This run uses the ASAP7 PDK with modified .lib files. The gates' delay, capacitance and power values were changed, so the results differ from those of the original ASAP7. The other PDK files (.lef, .gds, wire RC) are unchanged.

===== config.mk =====
export PLATFORM = asap7
export DESIGN_NAME = pipelined_add_sub_flat
export DESIGN_NICKNAME = d
export VERILOG_FILES = /design/src/rtl/pipelined_add_sub_if.sv /design/src/rtl/pipelined_add_sub.sv /design/src/flat_wrapper.sv
export SDC_FILE = /design/constraint.sdc
export NUM_CORES = 1
export LEC_CHECK = 0
export BC_NLDM_LIB_FILES = /design/modified/asap7sc7p5t_AO_RVT_FF_nldm_211120.lib /design/modified/asap7sc7p5t_INVBUF_RVT_FF_nldm_220122.lib /design/modified/asap7sc7p5t_OA_RVT_FF_nldm_211120.lib /design/modified/asap7sc7p5t_SIMPLE_RVT_FF_nldm_211120.lib /design/modified/asap7sc7p5t_SEQ_RVT_FF_nldm_220123.lib
export BUFFER_PORTS_ARGS = -buffer_cell BUFx2_ASAP7_75t_R
export CAP_MARGIN = 20
export CORE_ASPECT_RATIO = 1.1
export CORE_UTILIZATION = 63
export CORNER = BC
export CTS_CLUSTER_SIZE = 20
export DETAILED_ROUTE_END_ITERATION = 6
export GPL_TIMING_DRIVEN = 0
export PLACE_DENSITY = 0.95
export RECOVER_POWER = 100
export SLEW_MARGIN = 30
export SYNTH_ARGS = -nofsm -noshare
export SYNTH_HDL_FRONTEND = slang
export SYNTH_SLANG_ARGS = --single-unit

===== constraint.sdc =====
# times in ps, capacitances in fF
create_clock -name clk -period 737 [get_ports clk]
set_input_delay 36.85 -clock clk [delete_from_list [all_inputs] [get_ports clk]]
set_output_delay 36.85 -clock clk [all_outputs]
set_load 5 [all_outputs]

===== src/rtl/pipelined_add_sub_if.sv =====
// Operand/result handshake bundle for pipelined_add_sub.
// master drives operands and out_ready; slave is the adder.
interface pipelined_add_sub_if #(
  parameter int WIDTH = 16
);
  logic             in_valid;
  logic             in_ready;
  logic [WIDTH-1:0] a;
  logic [WIDTH-1:0] b;
  logic             cin;
  logic             sub;
  logic             out_valid;
  logic             out_ready;
  logic [WIDTH-1:0] sum;
  logic             cout;
  logic             ovf;

  modport master (
    output in_valid, a, b, cin, sub, out_ready,
    input  in_ready, out_valid, sum, cout, ovf
  );

  modport slave (
    input  in_valid, a, b, cin, sub, out_ready,
    output in_ready, out_valid, sum, cout, ovf
  );
endinterface


===== src/rtl/pipelined_add_sub.sv =====
// Pipelined add/sub, one carry slice per stage; latency STAGES-1 edges after accept, per-stage valid/ready stalls.
// Optional ADDER_SAT_EN clamps overflowing results to the signed limit in the last stage.
module pipelined_add_sub #(
  parameter int WIDTH  = 16,
  parameter int STAGES = 4
) (
  input logic              clk,
  input logic              rst_n,
  pipelined_add_sub_if.slave io
);
  localparam int SW = WIDTH / STAGES;
  localparam int L  = STAGES - 1;

  logic [WIDTH-1:0]  bx;
  logic              c0;
  logic [STAGES:0]   rdy;
  logic [STAGES-1:0] vld;
  logic [STAGES-1:0] vin;

  assign bx          = io.sub ? ~io.b : io.b;
  assign c0          = io.sub ? ~io.cin : io.cin;
  assign rdy[STAGES] = io.out_ready;
  assign io.in_ready = rdy[0];

  for (genvar k = 0; k < STAGES; k++) begin : g_stg
    localparam int HI = (k + 1) * SW;

    logic [SW-1:0] op_a;
    logic [SW-1:0] op_b;
    logic          c_in;
    logic [SW:0]   slice;
    logic [HI-1:0] s_d;
    logic          v_q;

    assign vld[k] = v_q;
    assign rdy[k] = !v_q | rdy[k+1];
    assign slice  = {1'b0, op_a} + {1'b0, op_b} + {{SW{1'b0}}, c_in};

    if (k == 0) begin : g_src
      assign op_a   = io.a[SW-1:0];
      assign op_b   = bx[SW-1:0];
      assign c_in   = c0;
      assign vin[k] = io.in_valid;
      assign s_d    = slice[SW-1:0];
    end else begin : g_src
      // Operand slice k arrives at the LSBs of what the previous stage carried forward.
      assign op_a   = g_stg[k-1].g_reg.a_q[SW-1:0];
      assign op_b   = g_stg[k-1].g_reg.b_q[SW-1:0];
      assign c_in   = g_stg[k-1].g_reg.c_q;
      assign vin[k] = vld[k-1];
      assign s_d    = {slice[SW-1:0], g_stg[k-1].g_reg.s_q};
    end

    always_ff @(posedge clk or negedge rst_n) begin
      if (!rst_n) begin
        v_q <= 1'b0;
      end else if (rdy[k]) begin
        v_q <= vin[k];
      end
    end

    if (k < L) begin : g_reg
      logic [WIDTH-HI-1:0] a_q, b_q, a_d, b_d;
      logic [HI-1:0]       s_q;
      logic                c_q;

      if (k == 0) begin : g_rem
        assign a_d = io.a[WIDTH-1:SW];
        assign b_d = bx[WIDTH-1:SW];
      end else begin : g_rem
        assign a_d = g_stg[k-1].g_reg.a_q[WIDTH-k*SW-1:SW];
        assign b_d = g_stg[k-1].g_reg.b_q[WIDTH-k*SW-1:SW];
      end

      always_ff @(posedge clk or negedge rst_n) begin
        if (!rst_n) begin
          a_q <= '0;
          b_q <= '0;
          s_q <= '0;
          c_q <= 1'b0;
        end else if (rdy[k] && vin[k]) begin
          a_q <= a_d;
          b_q <= b_d;
          s_q <= s_d;
          c_q <= slice[SW];
        end
      end
    end
  end

  logic             msb_a;
  logic             msb_b;
  logic             ovf_d;
  logic [WIDTH-1:0] res_d;
  logic [WIDTH-1:0] sum_q;
  logic             cout_q;
  logic             ovf_q;

  assign msb_a = g_stg[L].op_a[SW-1];
  assign msb_b = g_stg[L].op_b[SW-1];
  assign ovf_d = (msb_a == msb_b) & (g_stg[L].slice[SW-1] != msb_a);

`ifdef ADDER_SAT_EN
  // Overflow direction follows the sign of A: positive A can only overflow upward.
  assign res_d = ovf_d ? {msb_a, {(WIDTH-1){~msb_a}}} : g_stg[L].s_d;
`else
  assign res_d = g_stg[L].s_d;
`endif

  always_ff @(posedge clk or negedge rst_n) begin
    if (!rst_n) begin
      sum_q  <= '0;
      cout_q <= 1'b0;
      ovf_q  <= 1'b0;
    end else if (rdy[L] && vin[L]) begin
      sum_q  <= res_d;
      cout_q <= g_stg[L].slice[SW];
      ovf_q  <= ovf_d;
    end
  end

  assign io.out_valid = vld[L];
  assign io.sum       = sum_q;
  assign io.cout      = cout_q;
  assign io.ovf       = ovf_q;
endmodule

===== src/flat_wrapper.sv =====
// flat-port wrapper written by rule: the top's interface ports become plain ports
module pipelined_add_sub_flat 
#(
  parameter int WIDTH  = 16,
  parameter int STAGES = 4
)
  (clk, rst_n, io_in_valid, io_a, io_b, io_cin, io_sub, io_out_ready, io_in_ready, io_out_valid, io_sum, io_cout, io_ovf);
  pipelined_add_sub_if #(.WIDTH(WIDTH)) io_i ();
  input logic clk;
  input logic rst_n;
  input wire logic [$bits(io_i.in_valid)-1:0] io_in_valid;
  input wire logic [$bits(io_i.a)-1:0] io_a;
  input wire logic [$bits(io_i.b)-1:0] io_b;
  input wire logic [$bits(io_i.cin)-1:0] io_cin;
  input wire logic [$bits(io_i.sub)-1:0] io_sub;
  input wire logic [$bits(io_i.out_ready)-1:0] io_out_ready;
  output wire logic [$bits(io_i.in_ready)-1:0] io_in_ready;
  output wire logic [$bits(io_i.out_valid)-1:0] io_out_valid;
  output wire logic [$bits(io_i.sum)-1:0] io_sum;
  output wire logic [$bits(io_i.cout)-1:0] io_cout;
  output wire logic [$bits(io_i.ovf)-1:0] io_ovf;
  assign io_i.in_valid = io_in_valid;
  assign io_i.a = io_a;
  assign io_i.b = io_b;
  assign io_i.cin = io_cin;
  assign io_i.sub = io_sub;
  assign io_i.out_ready = io_out_ready;
  assign io_in_ready = io_i.in_ready;
  assign io_out_valid = io_i.out_valid;
  assign io_sum = io_i.sum;
  assign io_cout = io_i.cout;
  assign io_ovf = io_i.ovf;
  pipelined_add_sub #(.WIDTH(WIDTH), .STAGES(STAGES)) u_core (.clk(clk), .rst_n(rst_n), .io(io_i));
endmodule

===== asap7_excerpts/config.mk =====
# Some lines of asap7/config.mk
# A value set with ?= is a default, which the design's own settings replace.
export DONT_USE_CELLS          = *x1p*_ASAP7* *xp*_ASAP7*
export DONT_USE_CELLS          += SDF* ICG*
export PLACE_DENSITY ?= 0.60
export MIN_ROUTING_LAYER       ?= M2
export MIN_CLK_ROUTING_LAYER   ?= M4
export MAX_ROUTING_LAYER       ?= M7

===== asap7_excerpts/tech.lef =====
# Some lines of asap7/lef/asap7_tech_1x_201209.lef
LAYER M1
  TYPE ROUTING ;
  DIRECTION VERTICAL ;
  PITCH 0.036 ;
  WIDTH 0.018 ;
END M1
LAYER M2
  TYPE ROUTING ;
  DIRECTION HORIZONTAL ;
  WIDTH 0.018 ;
  PITCH 0.045 0.036 ;
END M2
LAYER M3
  TYPE ROUTING ;
  DIRECTION VERTICAL ;
  PITCH 0.036 ;
  WIDTH 0.018 ;
END M3
LAYER M4
  TYPE ROUTING ;
  DIRECTION HORIZONTAL ;
  PITCH 0.048 ;
  WIDTH 0.024 ;
END M4
LAYER M5
  TYPE ROUTING ;
  DIRECTION VERTICAL ;
  PITCH 0.048 ;
  WIDTH 0.024 ;
END M5
LAYER M6
  TYPE ROUTING ;
  DIRECTION HORIZONTAL ;
  PITCH 0.064 ;
  WIDTH 0.032 ;
END M6
LAYER M7
  TYPE ROUTING ;
  DIRECTION VERTICAL ;
  PITCH 0.064 ;
  WIDTH 0.032 ;
  TYPE ROUTING ;
  DIRECTION VERTICAL ;
END M7
# Some lines of asap7/lef/asap7sc7p5t_28_R_1x_220121a.lef
SITE asap7sc7p5t
  CLASS CORE ;
  SIZE 0.054 BY 0.270 ;
END asap7sc7p5t

===== asap7_excerpts/setRC.tcl =====
# Some lines of asap7/setRC.tcl
# Resistance in kohm and capacitance in fF, per um of wire. Final timing uses extracted values instead.
set_layer_rc -layer M2 -resistance 4.62311E-02 -capacitance 1.84542E-01
set_layer_rc -layer M3 -resistance 3.63251E-02 -capacitance 1.53955E-01
set_layer_rc -layer M4 -resistance 2.03083E-02 -capacitance 1.89434E-01
set_layer_rc -layer M5 -resistance 1.93005E-02 -capacitance 1.71593E-01
set_layer_rc -layer M6 -resistance 1.18619E-02 -capacitance 1.76146E-01
set_layer_rc -layer M7 -resistance 1.25311E-02 -capacitance 1.47030E-01
set_wire_rc -signal -resistance 3.23151E-02 -capacitance 1.73323E-01
set_wire_rc -clock -resistance 5.13971E-02 -capacitance 1.44549E-01

===== asap7_excerpts/modified/cells.lib =====
/* Modified .lib (not the original ASAP7 values) */
/* Excerpt of the modified library that the flow read. It holds, for a selection of cell families,
   the type with the most instances after synthesis of run 1. It also covers part of the worst setup
   path after synthesis of run 1. Some of that path's arcs have their delay table, with only the
   index points near the path's slews and loads. Where several tables fit an arc's edges, the
   slowest sets its delay; tables that set no delay on this path are left out. Further tables are
   examples, with their first few index points only. All files have the units and conditions of the
   first. Other cells, attributes and tables are omitted. */
/* /design/modified/asap7sc7p5t_AO_RVT_FF_nldm_211120.lib (modified) */
library (asap7sc7p5t_AO_RVT_FF_nldm_211120) {
  delay_model : table_lookup;
  capacitive_load_unit (1,ff);
  leakage_power_unit : "1pW";
  time_unit : "1ps";
  voltage_unit : "1V";
  nom_voltage : 0.77;
  lu_table_template (delay_template_7x7_x1) {
    variable_1 : input_net_transition;
    variable_2 : total_output_net_capacitance;
  }
  power_lut_template (power_template_7x7_x1) {
    variable_1 : input_transition_time;
    variable_2 : total_output_net_capacitance;
  }
  cell (AO21x1_ASAP7_75t_R) {
    area : 0.08748;
    pin (Y) {
      direction : output;
      function : "(A1 * A2) + (B)";
      timing () {
        related_pin : "B";
        timing_sense : positive_unate;
        timing_type : combinational;
        when : "(!A1 * A2)";
        cell_fall (delay_template_7x7_x1) {
          index_1 ("5, 10, 20");
          index_2 ("0.72, 1.44");
          values ( \
            "16.0349, 18.3707", \
            "17.2277, 19.5654", \
            "19.4626, 21.8234" \
          );
        }
      }
    }
    pin (A1) {
      direction : input;
      capacitance : 0.725409;
      rise_capacitance : 0.725409;
      fall_capacitance : 0.715568;
    }
    pin (A2) {
      direction : input;
      capacitance : 0.741982;
      rise_capacitance : 0.741982;
      fall_capacitance : 0.741781;
    }
    pin (B) {
      direction : input;
      capacitance : 0.742322;
      rise_capacitance : 0.733377;
      fall_capacitance : 0.742322;
    }
  }
  cell (AOI21x1_ASAP7_75t_R) {
    area : 0.11664;
    leakage_power () {
      value : 49.2835;
    }
    pin (Y) {
      direction : output;
      function : "(!A1 * !B) + (!A2 * !B)";
      internal_power () {
        related_pin : "B";
        when : "(!A1 * !A2)";
        rise_power (power_template_7x7_x1) {
          index_1 ("5, 10");
          index_2 ("0.36, 0.72, 1.44");
          values ( \
            "0.321552, 0.326286, 0.331206", \
            "0.316141, 0.318767, 0.3234" \
          );
        }
      }
    }
    pin (A1) {
      direction : input;
      capacitance : 1.45055;
      rise_capacitance : 1.43124;
      fall_capacitance : 1.45055;
    }
    pin (A2) {
      direction : input;
      capacitance : 1.27503;
      rise_capacitance : 1.27394;
      fall_capacitance : 1.27503;
    }
    pin (B) {
      direction : input;
      capacitance : 1.4527;
      rise_capacitance : 1.4527;
      fall_capacitance : 1.44978;
    }
  }
}
/* /design/modified/asap7sc7p5t_INVBUF_RVT_FF_nldm_220122.lib (modified) */
library (asap7sc7p5t_INVBUF_RVT_FF_nldm_211120) {
  lu_table_template (delay_template_7x7_x1) {
    variable_1 : input_net_transition;
    variable_2 : total_output_net_capacitance;
  }
  cell (BUFx2_ASAP7_75t_R) {
    area : 0.0729;
    leakage_power () {
      value : 86.9786;
    }
    pin (Y) {
      direction : output;
      function : "A";
      timing () {
        related_pin : "A";
        timing_sense : positive_unate;
        timing_type : combinational;
        cell_fall (delay_template_7x7_x1) {
          index_1 ("5, 10, 20, 40, 80");
          index_2 ("5.76, 11.52, 23.04");
          values ( \
            "18.4499, 25.0448, 37.8306", \
            "19.9797, 26.5726, 39.3726", \
            "22.9599, 29.5127, 42.3056", \
            "27.7223, 34.3612, 47.1704", \
            "34.2892, 41.1119, 53.8871" \
          );
        }
      }
    }
    pin (A) {
      direction : input;
      capacitance : 0.646287;
      rise_capacitance : 0.646287;
      fall_capacitance : 0.645911;
    }
  }
  cell (INVx1_ASAP7_75t_R) {
    area : 0.04374;
    leakage_power () {
      value : 28.0499;
    }
    pin (Y) {
      direction : output;
      function : "!A";
      timing () {
        related_pin : "A";
        timing_sense : negative_unate;
        timing_type : combinational;
        cell_rise (delay_template_7x7_x1) {
          index_1 ("5, 10, 20");
          index_2 ("0.72, 1.44, 2.88");
          values ( \
            "3.14032, 4.33438, 6.67255", \
            "4.03397, 5.35117, 7.6788", \
            "5.29867, 7.04831, 9.80532" \
          );
        }
      }
    }
    pin (A) {
      direction : input;
      capacitance : 0.724739;
      rise_capacitance : 0.724699;
      fall_capacitance : 0.724739;
    }
  }
}
/* /design/modified/asap7sc7p5t_OA_RVT_FF_nldm_211120.lib (modified) */
library (asap7sc7p5t_OA_RVT_FF_nldm_211120) {
  lu_table_template (delay_template_7x7_x1) {
    variable_1 : input_net_transition;
    variable_2 : total_output_net_capacitance;
  }
  power_lut_template (power_template_7x7_x1) {
    variable_1 : input_transition_time;
    variable_2 : total_output_net_capacitance;
  }
  cell (OA211x2_ASAP7_75t_R) {
    area : 0.11664;
    pin (Y) {
      direction : output;
      function : "(A1 * B * C) + (A2 * B * C)";
      timing () {
        related_pin : "B";
        timing_sense : positive_unate;
        timing_type : combinational;
        when : "(A1 * A2 * C)";
        cell_fall (delay_template_7x7_x1) {
          index_1 ("5, 10");
          index_2 ("1.44, 2.88, 5.76");
          values ( \
            "28.3837, 31.5793, 36.6554", \
            "30.1415, 33.3334, 38.4212" \
          );
        }
      }
    }
    pin (A1) {
      direction : input;
      capacitance : 0.681869;
      rise_capacitance : 0.676165;
      fall_capacitance : 0.681869;
    }
    pin (A2) {
      direction : input;
      capacitance : 0.718728;
      rise_capacitance : 0.718284;
      fall_capacitance : 0.718728;
    }
    pin (B) {
      direction : input;
      capacitance : 0.550641;
      rise_capacitance : 0.550641;
      fall_capacitance : 0.542167;
    }
    pin (C) {
      direction : input;
      capacitance : 0.563549;
      rise_capacitance : 0.563549;
      fall_capacitance : 0.553319;
    }
  }
  cell (OA21x2_ASAP7_75t_R) {
    area : 0.10206;
    leakage_power () {
      value : 68.6679;
    }
    pin (Y) {
      direction : output;
      function : "(A1 * B) + (A2 * B)";
      internal_power () {
        related_pin : "B";
        when : "(!A1 * A2)";
        rise_power (power_template_7x7_x1) {
          index_1 ("5, 10");
          index_2 ("1.44, 2.88, 5.76");
          values ( \
            "0.338283, 0.353938, 0.371383", \
            "0.329091, 0.343707, 0.362079" \
          );
        }
      }
    }
    pin (A1) {
      direction : input;
      capacitance : 0.77913;
      rise_capacitance : 0.768751;
      fall_capacitance : 0.77913;
    }
    pin (A2) {
      direction : input;
      capacitance : 0.817097;
      rise_capacitance : 0.817097;
      fall_capacitance : 0.81701;
    }
    pin (B) {
      direction : input;
      capacitance : 0.801764;
      rise_capacitance : 0.801764;
      fall_capacitance : 0.792858;
    }
  }
}
/* /design/modified/asap7sc7p5t_SIMPLE_RVT_FF_nldm_211120.lib (modified) */
library (asap7sc7p5t_SIMPLE_RVT_FF_nldm_250407) {
  lu_table_template (delay_template_7x7) {
    variable_1 : input_net_transition;
    variable_2 : total_output_net_capacitance;
  }
  cell (AND3x1_ASAP7_75t_R) {
    area : 0.08748;
    cell_leakage_power : 50.941;
    leakage_power () {
      value : 50.941;
    }
    pin (Y) {
      direction : output;
      function : "(A * B * C)";
      timing () {
        related_pin : "A";
        timing_sense : positive_unate;
        timing_type : combinational;
        cell_rise (delay_template_7x7) {
          index_1 ("5, 10");
          index_2 ("0.72, 1.44, 2.88");
          values ( \
            "17.9585, 20.8772, 25.8611", \
            "19.3902, 22.2927, 27.2689" \
          );
        }
      }
    }
    pin (A) {
      direction : input;
      capacitance : 0.627189;
      rise_capacitance : 0.626325;
      fall_capacitance : 0.627189;
    }
    pin (B) {
      direction : input;
      capacitance : 0.587949;
      rise_capacitance : 0.587949;
      fall_capacitance : 0.577225;
    }
    pin (C) {
      direction : input;
      capacitance : 0.6196;
      rise_capacitance : 0.6196;
      fall_capacitance : 0.608139;
    }
  }
  cell (FAx1_ASAP7_75t_R) {
    area : 0.20412;
    cell_leakage_power : 79.9865;
    leakage_power () {
      value : 79.9865;
    }
    pin (CON) {
      direction : output;
      function : "(!A * !B) + (!A * !CI) + (!B * !CI)";
      timing () {
        related_pin : "CI";
        timing_sense : negative_unate;
        timing_type : combinational;
        when : "(A * !B)";
        cell_fall (delay_template_7x7) {
          index_1 ("40, 80");
          index_2 ("1.44, 2.88");
          values ( \
            "24.8287, 32.2965", \
            "31.392, 41.2338" \
          );
        }
      }
    }
    pin (SN) {
      direction : output;
      function : "(A * B * !CI) + (A * !B * CI) + (!A * B * CI) + (!A * !B * !CI)";
    }
    pin (A) {
      direction : input;
      capacitance : 2.06371;
      rise_capacitance : 2.06371;
      fall_capacitance : 2.06181;
    }
    pin (B) {
      direction : input;
      capacitance : 2.2644;
      rise_capacitance : 2.2611;
      fall_capacitance : 2.2644;
    }
    pin (CI) {
      direction : input;
      capacitance : 1.6678;
      rise_capacitance : 1.66553;
      fall_capacitance : 1.6678;
    }
  }
  cell (MAJx2_ASAP7_75t_R) {
    area : 0.13122;
    pin (Y) {
      direction : output;
      function : "(A * B) + (A * C) + (B * C)";
      timing () {
        related_pin : "B";
        timing_sense : positive_unate;
        timing_type : combinational;
        when : "(A * !C)";
        cell_fall (delay_template_7x7) {
          index_1 ("40, 80");
          index_2 ("1.44, 2.88");
          values ( \
            "32.0045, 34.7798", \
            "39.9654, 42.8362" \
          );
        }
      }
    }
    pin (A) {
      direction : input;
      capacitance : 0.66669;
      rise_capacitance : 0.66669;
      fall_capacitance : 0.666381;
    }
    pin (B) {
      direction : input;
      capacitance : 1.26321;
      rise_capacitance : 1.25205;
      fall_capacitance : 1.26321;
    }
    pin (C) {
      direction : input;
      capacitance : 1.08783;
      rise_capacitance : 1.08526;
      fall_capacitance : 1.08783;
    }
  }
  cell (NAND2x1_ASAP7_75t_R) {
    area : 0.08748;
    cell_leakage_power : 73.0228;
    leakage_power () {
      value : 73.0228;
    }
    pin (Y) {
      direction : output;
      function : "(!A) + (!B)";
      timing () {
        related_pin : "A";
        timing_sense : negative_unate;
        timing_type : combinational;
        cell_rise (delay_template_7x7) {
          index_1 ("5, 10, 20");
          index_2 ("0.72, 1.44, 2.88");
          values ( \
            "4.57541, 5.75675, 8.05309", \
            "5.54245, 6.73084, 9.04281", \
            "7.25364, 8.66763, 11.0708" \
          );
        }
      }
    }
    pin (A) {
      direction : input;
      capacitance : 1.04661;
      rise_capacitance : 1.04661;
      fall_capacitance : 1.01395;
    }
    pin (B) {
      direction : input;
      capacitance : 1.04813;
      rise_capacitance : 1.04657;
      fall_capacitance : 1.04813;
    }
  }
  cell (NOR2x1_ASAP7_75t_R) {
    area : 0.08748;
    cell_leakage_power : 37.6158;
    leakage_power () {
      value : 37.6158;
    }
    pin (Y) {
      direction : output;
      function : "(!A * !B)";
      timing () {
        related_pin : "A";
        timing_sense : negative_unate;
        timing_type : combinational;
        cell_rise (delay_template_7x7) {
          index_1 ("5, 10, 20");
          index_2 ("0.72, 1.44, 2.88");
          values ( \
            "6.24663, 7.9858, 11.3874", \
            "7.36866, 9.16334, 12.5819", \
            "8.8142, 10.9539, 14.7526" \
          );
        }
      }
    }
    pin (A) {
      direction : input;
      capacitance : 1.00228;
      rise_capacitance : 0.96853;
      fall_capacitance : 1.00228;
    }
    pin (B) {
      direction : input;
      capacitance : 1.01585;
      rise_capacitance : 1.01585;
      fall_capacitance : 1.01405;
    }
  }
  cell (OR2x2_ASAP7_75t_R) {
    area : 0.08748;
    cell_leakage_power : 64.0794;
    leakage_power () {
      value : 64.0794;
    }
    pin (Y) {
      direction : output;
      function : "(A) + (B)";
      timing () {
        related_pin : "A";
        timing_sense : positive_unate;
        timing_type : combinational;
        cell_rise (delay_template_7x7) {
          index_1 ("5, 10");
          index_2 ("1.44, 2.88");
          values ( \
            "15.7121, 18.3029", \
            "17.4288, 20.013" \
          );
        }
      }
    }
    pin (A) {
      direction : input;
      capacitance : 0.57986;
      rise_capacitance : 0.567126;
      fall_capacitance : 0.57986;
    }
    pin (B) {
      direction : input;
      capacitance : 0.577762;
      rise_capacitance : 0.577762;
      fall_capacitance : 0.577186;
    }
  }
  cell (TIEHIx1_ASAP7_75t_R) {
    area : 0.04374;
    cell_leakage_power : 0.639986;
    leakage_power () {
      value : 0.639986;
    }
    pin (H) {
      direction : output;
      function : "1";
    }
  }
  cell (XOR2x2_ASAP7_75t_R) {
    area : 0.16038;
    cell_leakage_power : 80.4372;
    leakage_power () {
      value : 80.4372;
    }
    pin (Y) {
      direction : output;
      function : "(A * !B) + (!A * B)";
      timing () {
        related_pin : "A";
        timing_sense : positive_unate;
        timing_type : combinational;
        when : "!B";
        cell_fall (delay_template_7x7) {
          index_1 ("10, 20, 40");
          index_2 ("1.44, 2.88, 5.76");
          values ( \
            "19.2704, 21.717, 25.7404", \
            "22.2972, 24.7309, 28.7516", \
            "27.4179, 29.9266, 34.0131" \
          );
        }
      }
    }
    pin (A) {
      direction : input;
      capacitance : 0.926118;
      rise_capacitance : 0.854409;
      fall_capacitance : 0.926118;
    }
    pin (B) {
      direction : input;
      capacitance : 1.00602;
      rise_capacitance : 1.00602;
      fall_capacitance : 0.999936;
    }
  }
}
/* /design/modified/asap7sc7p5t_SEQ_RVT_FF_nldm_220123.lib (modified) */
library (asap7sc7p5t_SEQ_RVT_FF_nldm_220123) {
  lu_table_template (delay_template_7x7) {
    variable_1 : input_net_transition;
    variable_2 : total_output_net_capacitance;
  }
  power_lut_template (passive_power_template_7x1) {
    variable_1 : input_transition_time;
  }
  cell (DFFASRHQNx1_ASAP7_75t_R) {
    area : 0.37908;
    leakage_power () {
      value : 110.589;
    }
    pin (QN) {
      direction : output;
      function : "IQN";
      timing () {
        related_pin : "CLK";
        timing_sense : non_unate;
        timing_type : rising_edge;
        cell_rise (delay_template_7x7) {
          index_1 ("5, 10, 20");
          index_2 ("0.72, 1.44, 2.88");
          values ( \
            "37.3133, 40.8806, 46.7685", \
            "38.8436, 42.421, 48.3117", \
            "41.5785, 45.1563, 51.0465" \
          );
        }
      }
    }
    pin (CLK) {
      direction : input;
      capacitance : 0.543404;
      rise_capacitance : 0.543404;
      fall_capacitance : 0.543195;
      internal_power () {
        when : "(!D * !RESETN * !SETN * !QN)";
        rise_power (passive_power_template_7x1) {
          index_1 ("5, 10, 20");
          values ( \
            "0.4683, 0.461524, 0.454961" \
          );
        }
      }
    }
    pin (D) {
      direction : input;
      capacitance : 0.673303;
      rise_capacitance : 0.673303;
      fall_capacitance : 0.670152;
    }
    pin (RESETN) {
      direction : input;
      capacitance : 0.867142;
      rise_capacitance : 0.867142;
      fall_capacitance : 0.864327;
    }
    pin (SETN) {
      direction : input;
      capacitance : 1.25762;
      rise_capacitance : 1.25508;
      fall_capacitance : 1.25762;
    }
    ff (IQN,IQNN) {
      clear : "!SETN";
      clocked_on : "CLK";
      next_state : "!D";
      preset : "!RESETN";
    }
  }
}

(results with the modified .lib)
# Use of the excerpt's cells after synthesis of run 1
[synth_cells_by_type]
columns = ["cell_type", "count", "total_area_um2"]
rows = [
  ["DFFASRHQNx1", 97, 36.771],
  ["NAND2x1", 44, 3.849],
  ["INVx1", 42, 1.837],
  ["OA21x2", 39, 3.980],
  ["AOI21x1", 34, 3.966],
  ["AO21x1", 25, 2.187],
  ["AND3x1", 23, 2.012],
  ["BUFx2", 18, 1.312],
  ["XOR2x2", 17, 2.726],
  ["NOR2x1", 16, 1.400],
  ["FAx1", 11, 2.245],
  ["MAJx2", 7, 0.919],
  ["OR2x2", 3, 0.262],
  ["OA211x2", 2, 0.233],
  ["TIEHIx1", 1, 0.044],
  ["types not in the excerpt (11)", 39, 4.593],
  ["total", 418, 68.336],
]

# Slew, load and delay along the worst setup path after synthesis of run 1
# No wires, ideal clock.
[synth_launch]
kind = "input to register"
port_arrival_ps = 36.8
[synth_path_arcs]
columns = ["cell_type", "arc", "edges", "input_transition_ps", "fanout", "output_load_fF", "arc_delay_ps"]
rows = [
  ["BUFx2", "A->Y", "fall->fall", 0.0, 10, 8.89, 20.5],
  ["BUFx2", "A->Y", "fall->fall", 23.6, 10, 9.34, 27.9],
  ["XOR2x2", "A->Y", "fall->fall", 24.8, 1, 2.26, 24.9],
  ["FAx1", "B->CON", "fall->rise", 10.3, 3, 4.39, 37.8],
  ["FAx1", "CI->CON", "rise->fall", 68.6, 2, 2.12, 33.8],
  ["MAJx2", "B->Y", "fall->fall", 44.6, 1, 0.74, 31.6],
  ["AO21x1", "B->Y", "fall->fall", 8.2, 1, 0.54, 16.2],
  ["OA211x2", "B->Y", "fall->fall", 6.8, 1, 0.74, 27.5],
  ["AO21x1", "B->Y", "fall->fall", 10.5, 1, 0.67, 17.2],
]
[synth_capture]
t_arrival_ps = 274.2
t_required_ps = 731.3
path_slack_ps = 457.2

(results with the modified .lib)
==> results of run 1 <==
## synthesized netlist by cell type
cell,number,area [um2]
OA211x2_ASAP7_75t_R,2,0.2333
BUFx2_ASAP7_75t_R,18,1.312
NAND2x1_ASAP7_75t_R,44,3.849
OA21x2_ASAP7_75t_R,39,3.980
FAx1_ASAP7_75t_R,11,2.245
MAJx2_ASAP7_75t_R,7,0.9185
AND2x4_ASAP7_75t_R,1,0.1458
OR2x2_ASAP7_75t_R,3,0.2624
OAI22x1_ASAP7_75t_R,1,0.1458
NOR2x1_ASAP7_75t_R,16,1.400
AOI211x1_ASAP7_75t_R,3,0.5249
AND3x1_ASAP7_75t_R,23,2.012
AO21x1_ASAP7_75t_R,25,2.187
XOR2x2_ASAP7_75t_R,17,2.726
AOI21x1_ASAP7_75t_R,34,3.966
INVx1_ASAP7_75t_R,42,1.837
TIEHIx1_ASAP7_75t_R,1,0.04374
AND4x1_ASAP7_75t_R,1,0.1021
BUFx3_ASAP7_75t_R,2,0.1750
AND2x2_ASAP7_75t_R,18,1.575
XNOR2x2_ASAP7_75t_R,9,1.443
OR4x1_ASAP7_75t_R,1,0.1021
OR3x1_ASAP7_75t_R,1,0.08748
BUFx6f_ASAP7_75t_R,1,0.1458
OA22x2_ASAP7_75t_R,1,0.1458
DFFASRHQNx1_ASAP7_75t_R,97,36.77
## power by group through the flow
stage	logic, uW	clock network, uW	registers [uW]
after global placement	323	0	442
final	329	146	435
after global routing	342	152	438
after detailed placement	330	0	443
after floorplan	278	0	436
after CTS	332	146	435
## flip-flops by register name, indices dropped and copies added, names as in the netlist
name and flops:
u_core.g_stg.g_reg.c_q 3, u_core.g_stg.g_reg.b_q 24, u_core.g_stg.v_q 3, u_core.g_stg.g_reg.a_q 24, u_core.io.sum 16, u_core.g_stg.g_reg.s_q 24, u_core.io.out_valid 1, u_core.io.cout 1
u_core.io.ovf 1
## final cells by class
type                       instances  share of cell area
inverter                          42             0.02251
clock buffer                      13             0.01983
tap                               80             0.02858
buffer                            21             0.01876
multi-input combinational        257              0.3430
clock inverter                     3            0.003215
timing repair buffer              69             0.06163
sequential                        97              0.4505
tie                               97             0.05198
## stage by stage
stage	util	hold slack (ps)
3_3_place_gp	0.7391	36.06
6_report	0.7648	1.444
2_1_floorplan	-	19.78
3_5_place_dp	0.7452	36.39
5_1_grt	0.7648	0.4069
4_1_cts	0.7676	0.2214
## placed cells by master, fill, tap and decap left out, types with 4 or more instances in the layout
cell type                synthesis  layout
DFFASRHQNx1_ASAP7_75t_R         97      97
TIEHIx1_ASAP7_75t_R              1      97
BUFx2_ASAP7_75t_R               18      90
NAND2x1_ASAP7_75t_R             44      44
INVx1_ASAP7_75t_R               42      42
OA21x2_ASAP7_75t_R              39      39
AOI21x1_ASAP7_75t_R             34      34
AO21x1_ASAP7_75t_R              25      25
AND3x1_ASAP7_75t_R              23      23
AND2x2_ASAP7_75t_R              18      19
XOR2x2_ASAP7_75t_R              17      17
NOR2x1_ASAP7_75t_R              16      16
FAx1_ASAP7_75t_R                11      11
XNOR2x2_ASAP7_75t_R              9       9
BUFx4_ASAP7_75t_R                0       9
MAJx2_ASAP7_75t_R                7       7
BUFx8_ASAP7_75t_R                0       4
## cells by family (layout without fill, tap and decap cells)
family                     after synthesis  count (layout)  share of synthesized area
AOI/OAI and AO/OA                      105             105                     0.1636
other                                    1              97                  0.0006401
adders and majority gates               18              18                    0.04630
buffers and inverters                   63             148                    0.05078
DFF                                     97              97                     0.5381
xor gates and xnor gates                26              26                    0.06102
and+or+nand+nor                        108             108                     0.1395
## how the worst min path moves through the flow
stage                                          to  slack [ps]                start
global route        u_core.g_stg[0].g_reg.a_q[10]         0.4             io_a[14]
CTS                  u_core.g_stg[0].g_reg.a_q[3]         0.2              io_a[7]
global placement              u_core.g_stg[1].v_q          36  u_core.g_stg[0].v_q
finish               u_core.g_stg[0].g_reg.a_q[7]           1             io_a[11]
floorplan            u_core.g_stg[0].g_reg.a_q[0]          20                rst_n
detailed placement            u_core.g_stg[1].v_q          36  u_core.g_stg[0].v_q
## per-layer routing
layer | GRT usage | routed length (um) | vias up
M1 | - | - | 1574
M2 | 0.1881 | 329 | 2318
M3 | 0.2114 | 621 | 228
M4 | 0.03035 | 106 | 28
M5 | 0.03073 | 30 | 0
M6 | 0 | 0 | 0
M7 | 0 | 0 | -
==> results.sh, run 1 <==
export IMPL_gp_routability_congestion=0.5515
export IMPL_ys_ff_latch=97
export IMPL_areaGrowthSynthToFinish_pct=19.44
export IMPL_avgSynthCellArea_um2=0.1635
export IMPL_synthCells=418
export IMPL_timing_reg2reg_worst_path_depth=7
export IMPL_power_switching_fraction=0.2936
export IMPL_max_freq_ghz=4.029
export IMPL_fin_skew_ps=4.385
export IMPL_finish_cell_count_without_fillers=679
export IMPL_post_synthesis_instance_area_um2=68.34
export IMPL_crit_cells=4
export IMPL_cts_reportedPaths_clkPinSlew_ps=21
export IMPL_clock_root_buffer="BUFx4_ASAP7_75t_R"
export IMPL_finalHoldViolations=0
export IMPL_ctsResizeCount=0
export IMPL_ff_latch_area_um2=36.77
export IMPL_crit_top_cell="BUFx2_ASAP7_75t_R"
export IMPL_longest_individual_stage_delay_on_the_worst_path_ps=55
export IMPL_num_rows=40
export IMPL_part_of_the_yosys_area_used_for_sequential_elements=0.5381
export IMPL_power_density_nw_per_um2=11140
export IMPL_power_sequential_fraction=0.478
export IMPL_worstPathCellList="OR4x1, OR2x2, BUFx2, BUFx2"
export IMPL_run_status="completed"
export IMPL_avgViaCountPerCell=6.109
export IMPL_antennaDiodeCount=0
export IMPL_switching_power_uw=267.0
export IMPL_worst_slew_pin_slew_ps=143.9
export IMPL_place_ws_ps=441.2
export IMPL_core_area_um2=106.7
export IMPL_drtAntennaViolNets=0
export IMPL_drive_above_1_share=0.3389
export IMPL_peakVddDrop_v=0.004897
export IMPL_final_setup_worst_slack_ps=488.8
export IMPL_cts_max_path_buffers=2
export IMPL_cts_h_tree_lvls=3
export IMPL_cts_tree="done"
export IMPL_post_place_cells=651
export IMPL_vias=4148
export IMPL_crit_slowest_cell="DFFASRHQNx1_ASAP7_75t_R"
export IMPL_cp_startpoint_kind="register"
export IMPL_count_of_cell_types_in_the_netlist=26
export IMPL_fp_dieH_um=12.92
export IMPL_timing_critical_path_max_delay_family="simple AND/OR/NAND/NOR gates"
export IMPL_startpoint="u_core.g_stg[2].v_q"
export IMPL_postCtsHoldBufs=7
export IMPL_finalPower_uw=909.5
export IMPL_setup_violations=0
export IMPL_yosys_warnings=1
export IMPL_drv_slew=0
export IMPL_cts_sink_count=97
export IMPL_clk_insertion_delay_late_ps=48
export IMPL_fin_crit_sh=0.3368
export IMPL_hold_depth=2
export IMPL_internal_power_uw=642.4
export IMPL_groute_usage_overall=0.09417
export IMPL_worstHoldPathType="in -> reg"
export IMPL_crit_fanout=9
export IMPL_remaining_drc_errors=0
export IMPL_worst_r2r_endpoint="u_core.g_stg[0].g_reg.a_q[6]"
export IMPL_maxcap_viol_count=0
export IMPL_io_buffer_count=55
export IMPL_die_footprint_um2=154.2
export IMPL_relSlewSlack=0.5504
export IMPL_unrepaired_setup_endpoints_after_global_routing="false"
export IMPL_first_global_vias=4022
export IMPL_worstSetupPathType="reg -> out"
export IMPL_r2r_startpoint="u_core.g_stg[2].v_q"
export IMPL_worst_r2r_setup_slack_ps=492
export IMPL_drt_iter0_drc=108
export IMPL_minimum_clock_period_after_layout_ps=248.2
export IMPL_worst_ep_required_time_ps=700
export IMPL_floorplan_initialDensity=0.6403
export IMPL_globalRouteOverflowTotal=0
export IMPL_chipWidth_um=11.93
export IMPL_cts_buffer_count=9
export IMPL_grt_first_pass_wirelength_mm=1.848
export IMPL_route_detailed_wl_per_inst_um=1.602
export IMPL_power_leakage_uw=0.02762
export IMPL_fill_cells=470
export IMPL_setup_worst_path_end_class="primary output"
export IMPL_detail_route_wirelength_mm=1.088
export IMPL_power_frac_comb=0.362
export IMPL_timing_critical_path_arrival_ps=211
export IMPL_ios=58
export IMPL_share_clk_of_total_power=0.160
export IMPL_detail_route_first_pass_iterations=3
export IMPL_finalInstanceArea_um2=81.62
export IMPL_postCtsSetupBuffers=0
export IMPL_hpwlAfterDp_um=871.8
export IMPL_postPlaceCellArea_um2=79.53
export IMPL_grt_start_max_net_pins=46
export IMPL_fin_tns_setup_ps=0
export IMPL_multi_input_comb_area_um2=27.99
export IMPL_crit_buf_inv=2
export IMPL_final_nets=643
export IMPL_endpoint="io_in_ready"
No activity file was read; power rests on OpenSTA's default activity.
==> run 2, diff against run 1 <==
- CORE_UTILIZATION: 63 -> 59
- PLACE_DENSITY: 0.95 -> 0.94
- clock period: 737 -> 255 ps (I/O delays scaled with it)
(results with the modified .lib)
==> results.sh, run 2 (synthesized netlist as in run 1, its figures left out) <==
export IMPL_busiest_layer="M3"
export IMPL_finalPower_uw=2638
export IMPL_worst_slew_pin_slew_ps=115.5
export IMPL_final_core_utilization=0.7509
export IMPL_route_detailed_wl_per_inst_um=1.572
export IMPL_drtAntennaViolNets=0
export IMPL_setup_worst_path_end_class="register"
export IMPL_worstSetupPathType="reg -> reg"
export IMPL_wl_m4_um=114
export IMPL_cts_tree="done"
export IMPL_die_footprint_um2=162.9
export IMPL_grt_start_max_net_pins=37
export IMPL_fp_dieH_um=13.29
export IMPL_first_global_vias=4264
export IMPL_cts_reportedPaths_clkPinSlew_ps=23
export IMPL_startpoint="u_core.g_stg[2].v_q"
export IMPL_power_frac_comb=0.372
export IMPL_cts_buffer_count=9
export IMPL_power_density_nw_per_um2=31100
export IMPL_final_nets=686
export IMPL_minimum_clock_period_after_layout_ps=240.3
export IMPL_fin_tns_setup_ps=0
export IMPL_ctsResizeCount=0
export IMPL_io_buffer_count=55
export IMPL_internal_power_uw=1852
export IMPL_avgViaCountPerCell=6.032
export IMPL_crit_fanout=10
export IMPL_cts_h_tree_lvls=3
export IMPL_place_ws_ps=-20.76
export IMPL_fin_crit_sh=0.9425
export IMPL_core_area_um2=113.0
export IMPL_floorplan_initialDensity=0.6049
export IMPL_drive_above_1_share=0.3832
export IMPL_timing_reg2reg_worst_path_depth=8
export IMPL_drt_iter0_drc=90
export IMPL_final_setup_worst_slack_ps=14.66
export IMPL_globalRouteOverflowTotal=0
export IMPL_hold_depth=3
export IMPL_use_m3=0.2078
export IMPL_fill_cells=497
export IMPL_switching_power_uw=786.6
export IMPL_worst_r2r_setup_slack_ps=15
export IMPL_gp_routability_congestion=0.5276
export IMPL_areaGrowthSynthToFinish_pct=24.15
export IMPL_finalHoldViolations=0
export IMPL_fin_skew_ps=3.852
export IMPL_detailroute_wirelength_m3_um=654
export IMPL_relSlewSlack=0.6389
export IMPL_remaining_drc_errors=0
export IMPL_cts_sink_count=97
export IMPL_hpwlAfterDp_um=880.5
export IMPL_routedLengthm2_um=344
export IMPL_cts_max_path_buffers=2
export IMPL_cp_startpoint_kind="register"
export IMPL_chipWidth_um=12.26
export IMPL_power_sequential_fraction=0.476
export IMPL_clk_insertion_delay_late_ps=48
export IMPL_maxcap_viol_count=0
export IMPL_antennaDiodeCount=0
export IMPL_detail_route_first_pass_iterations=4
export IMPL_finish_cell_count_without_fillers=724
export IMPL_drv_slew=0
export IMPL_worstHoldPathType="in -> reg"
export IMPL_timing_critical_path_arrival_ps=275
export IMPL_groute_usage_overall=0.08985
export IMPL_largestRegisters="u_core.g_stg.g_reg.a_q (24), u_core.g_stg.g_reg.b_q (24), u_core.g_stg.g_reg.s_q (24)"
export IMPL_unrepaired_setup_endpoints_after_global_routing="false"
export IMPL_postCtsHoldBufs=54
export IMPL_setup_violations=0
export IMPL_detail_route_wirelength_mm=1.138
export IMPL_power_switching_fraction=0.2981
export IMPL_grt_first_pass_wirelength_mm=1.918
export IMPL_min_from="io_a[3]"
export IMPL_run_status="completed"
export IMPL_max_freq_ghz=4.161
export IMPL_peakVddDrop_v=0.01721
export IMPL_worst_ep_required_time_ps=290
export IMPL_vias=4367
export IMPL_multi_input_comb_area_um2=28.05
export IMPL_power_leakage_uw=0.02961
export IMPL_ios=58
export IMPL_m4_track_usage_gr=0.02773
export IMPL_share_clk_of_total_power=0.153
export IMPL_mostFrequentLayoutCell="BUFx2_ASAP7_75t_R"
export IMPL_ff_latch_area_um2=36.77
export IMPL_groute_layer_m2_usage=0.1754
export IMPL_mostFrequentLayoutCells="132 x BUFx2_ASAP7_75t_R, 97 x DFFASRHQNx1_ASAP7_75t_R, 97 x TIEHIx1_ASAP7_75t_R"
export IMPL_num_rows=41
export IMPL_postCtsSetupBuffers=0
export IMPL_r2r_startpoint="u_core.g_stg[2].v_q"
export IMPL_clock_root_buffer="BUFx4_ASAP7_75t_R"
export IMPL_post_place_cells=653
run 2: cell types whose count changed in the layout (fill, tap and decap cells not counted), sizes merged:
| cell | before | now |
|---|---|---|
| BUF | 103 | 144 |
| INV | 45 | 47 |
run 2: path summary, 6_finish.rpt:
| check | endpoint |
|---|---|
| max | u_core.g_stg[0].g_reg.a_q[6] |
| min | u_core.g_stg[0].g_reg.c_q |
| max reg2reg | u_core.g_stg[0].g_reg.a_q[6] |
| max in group asynchronous | u_core.g_stg[0].g_reg.b_q[10] |
| min in group asynchronous | u_core.g_stg[2].g_reg.s_q[7] |
| min reg2reg | u_core.g_stg[1].v_q |
run 2: power by group through the flow:
stage	clock network, uW	registers [uW]	logic, uW
global placement	0	1280	932
finish	403	1250	980
detailed placement	0	1280	955
CTS	405	1260	987
floorplan	0	1260	803
global route	422	1260	1020
run 2: metal layers:
layer  up-vias  share of wire
M3         268           0.57
M5           0          0.021
M4          27           0.10
M1        1659              -
M6           0              0
M2        2413           0.30
M7           -              0
run 2: metrics by stage:
stage / instance area [um2] / hold WS [ps]
2_1_floorplan: 72.54 / -4.323
3_3_place_gp: 78.94 / 27.66
3_5_place_dp: 79.59 / 24.30
4_1_cts: 85.31 / 0.1512
5_1_grt: 84.84 / 0.3388
6_report: 84.84 / 1.015
run 2: worst max-delay path, stage by stage (launching register included):
cell and delay [ps]:
DFFASRHQNx1_ASAP7_75t_R 54, OR4x1_ASAP7_75t_R 42, OR2x2_ASAP7_75t_R 25, BUFx6f_ASAP7_75t_R 15
AND2x4_ASAP7_75t_R 20, BUFx2_ASAP7_75t_R 28, NOR2x1_ASAP7_75t_R 12, AO21x1_ASAP7_75t_R 14
BUFx2_ASAP7_75t_R 13
run 2: cell type report:
class                           count  area share
Buffer                             21     0.01890
Clock buffer                       11     0.01564
Timing Repair Buffer              112     0.09624
Tie cell                           97     0.05001
Inverter                           42     0.02165
Multi-Input combinational cell    257      0.3306
Tap cell                           82     0.02818
Clock inverter                      5    0.005327
Sequential cell                    97      0.4334
==> run 3, diff against run 2 <==
- CORE_ASPECT_RATIO: 1.1 -> unset
(results with the modified .lib)
==> results.sh, run 3 (synthesized netlist as in run 1, its figures left out) <==
export IMPL_run_status="completed"
export IMPL_areaGrowthSynthToFinish_pct=23.98
export IMPL_remaining_drc_errors=0
export IMPL_ctsResizeCount=0
export IMPL_power_density_nw_per_um2=31190
export IMPL_routedLengthm2_um=357
export IMPL_globalRouteOverflowTotal=0
export IMPL_setup_violations=0
export IMPL_drv_slew=0
export IMPL_grt_start_max_net_pins=38
export IMPL_maxcap_viol_count=0
export IMPL_cts_h_tree_lvls=3
export IMPL_multi_input_comb_area_um2=28.05
export IMPL_floorplan_initialDensity=0.6070
export IMPL_drt_iter0_drc=87
export IMPL_cts_buffer_count=9
export IMPL_timing_critical_path_arrival_ps=272
export IMPL_final_nets=686
export IMPL_cts_max_path_buffers=2
export IMPL_min_from="io_a[3]"
export IMPL_detailroute_wirelength_m3_um=667
export IMPL_cts_sink_count=97
export IMPL_antennaDiodeCount=0
export IMPL_fin_skew_ps=3.645
export IMPL_detail_route_first_pass_iterations=4
export IMPL_avgViaCountPerCell=6.108
export IMPL_groute_usage_overall=0.09258
export IMPL_hpwlAfterDp_um=876.3
export IMPL_io_buffer_count=55
export IMPL_startpoint="u_core.g_stg[2].v_q"
export IMPL_ios=58
export IMPL_clock_root_buffer="BUFx4_ASAP7_75t_R"
export IMPL_vias=4398
export IMPL_finish_cell_count_without_fillers=720
export IMPL_fp_dieH_um=12.76
export IMPL_ff_latch_area_um2=36.77
export IMPL_wl_m4_um=112
export IMPL_clk_insertion_delay_late_ps=48
export IMPL_power_leakage_uw=0.02961
export IMPL_worst_ep_required_time_ps=289
export IMPL_r2r_startpoint="u_core.g_stg[2].v_q"
export IMPL_unrepaired_setup_endpoints_after_global_routing="false"
export IMPL_finalHoldViolations=0
export IMPL_drtAntennaViolNets=0
export IMPL_route_detailed_wl_per_inst_um=1.624
export IMPL_cts_tree="done"
export IMPL_cp_startpoint_kind="register"
export IMPL_setup_worst_path_end_class="register"
export IMPL_num_rows=39
export IMPL_mostFrequentLayoutCells="132 x BUFx2_ASAP7_75t_R, 97 x DFFASRHQNx1_ASAP7_75t_R, 97 x TIEHIx1_ASAP7_75t_R"
export IMPL_worstSetupPathType="reg -> reg"
export IMPL_worstHoldPathType="in -> reg"
export IMPL_post_place_cells=649
export IMPL_fill_cells=497
export IMPL_peakVddDrop_v=0.01595
export IMPL_relSlewSlack=0.6310
export IMPL_mostFrequentLayoutCell="BUFx2_ASAP7_75t_R"
export IMPL_chipWidth_um=12.76
export IMPL_fin_crit_sh=0.9333
export IMPL_crit_fanout=10
export IMPL_first_global_vias=4308
export IMPL_minimum_clock_period_after_layout_ps=238.0
export IMPL_max_freq_ghz=4.202
export IMPL_final_core_utilization=0.7525
export IMPL_gp_routability_congestion=0.5343
export IMPL_largestRegisters="u_core.g_stg.g_reg.a_q (24), u_core.g_stg.g_reg.b_q (24), u_core.g_stg.g_reg.s_q (24)"
export IMPL_die_footprint_um2=162.9
export IMPL_core_area_um2=112.6
export IMPL_worst_slew_pin_slew_ps=118.1
export IMPL_cts_reportedPaths_clkPinSlew_ps=21
export IMPL_drive_above_1_share=0.3832
export IMPL_grt_first_pass_wirelength_mm=1.967
export IMPL_detail_route_wirelength_mm=1.169
[run 3: layout make-up]
| type | instances | share of cell area |
|---|---|---|
| Sequential cell | 97 | 0.4340 |
| Multi-Input combinational cell | 257 | 0.3311 |
| Timing Repair Buffer | 112 | 0.09637 |
| Tie cell | 97 | 0.05008 |
| Tap cell | 78 | 0.02685 |
| Inverter | 42 | 0.02168 |
| Buffer | 21 | 0.01893 |
| Clock buffer | 11 | 0.01566 |
| Clock inverter | 5 | 0.005335 |
[run 3: path summary, 6_finish.rpt]
path / to / slack, ps / depth (start not counted)
worst max-delay path: u_core.g_stg[0].g_reg.a_q[7] / 17 / 8
worst min-delay path: u_core.g_stg[0].g_reg.c_q / 3 / 3
worst max register to register: u_core.g_stg[0].g_reg.a_q[7] / 17 / 8
worst min register to register: u_core.g_stg[1].v_q / 37 / 1
max in group asynchronous: u_core.g_stg[0].g_reg.a_q[0] / 147 / 6
min in group asynchronous: u_core.g_stg[2].g_reg.s_q[7] / 17 / 5
[run 3: per-stage QoR]
step	setup slack [ps]	power, uW	instance area, um2	setup TNS (ps)	hold WS (ps)
3_3_place_gp	-8.518	2211	78.82	-8.518	27.49
6_report	17.01	2643	84.72	0	2.549
2_1_floorplan	0.8122	2063	72.54	0	-4.323
4_1_cts	26.53	2649	85.26	0	0.3086
3_5_place_dp	-12.52	2236	79.48	-12.52	25.02
5_1_grt	13.46	2708	84.72	0	0.9538
[run 3: report_power, final]
group	internal [uW]	leakage (uW)	switching [uW]
logic	542	0.0214	441
registers	1120	0.00685	138
clock network	193	0.00136	212
[run 3: worst max-delay path, stage by stage, from the launching register on]
cell	delay [ps]
DFFASRHQNx1_ASAP7_75t_R	54
OR4x1_ASAP7_75t_R	42
OR2x2_ASAP7_75t_R	25
BUFx6f_ASAP7_75t_R	15
AND2x4_ASAP7_75t_R	20
BUFx2_ASAP7_75t_R	27
NOR2x1_ASAP7_75t_R	11
AO21x1_ASAP7_75t_R	14
BUFx2_ASAP7_75t_R	14
[run 3: per-layer routing]
metal | track usage | part of all wire
M2 | 0.1837 | 0.31
M3 | 0.2150 | 0.57
M4 | 0.02040 | 0.096
M5 | 0.03110 | 0.027
M6 | 0 | 0
M7 | 0 | 0
[run 3: timing repair]
| action | in CTS | in global routing |
|---|---|---|
| endpoints found under the hold margin | 67 | 0 |
| hold buffers | 55 | 0 |
| setup buffers | 0 | 0 |
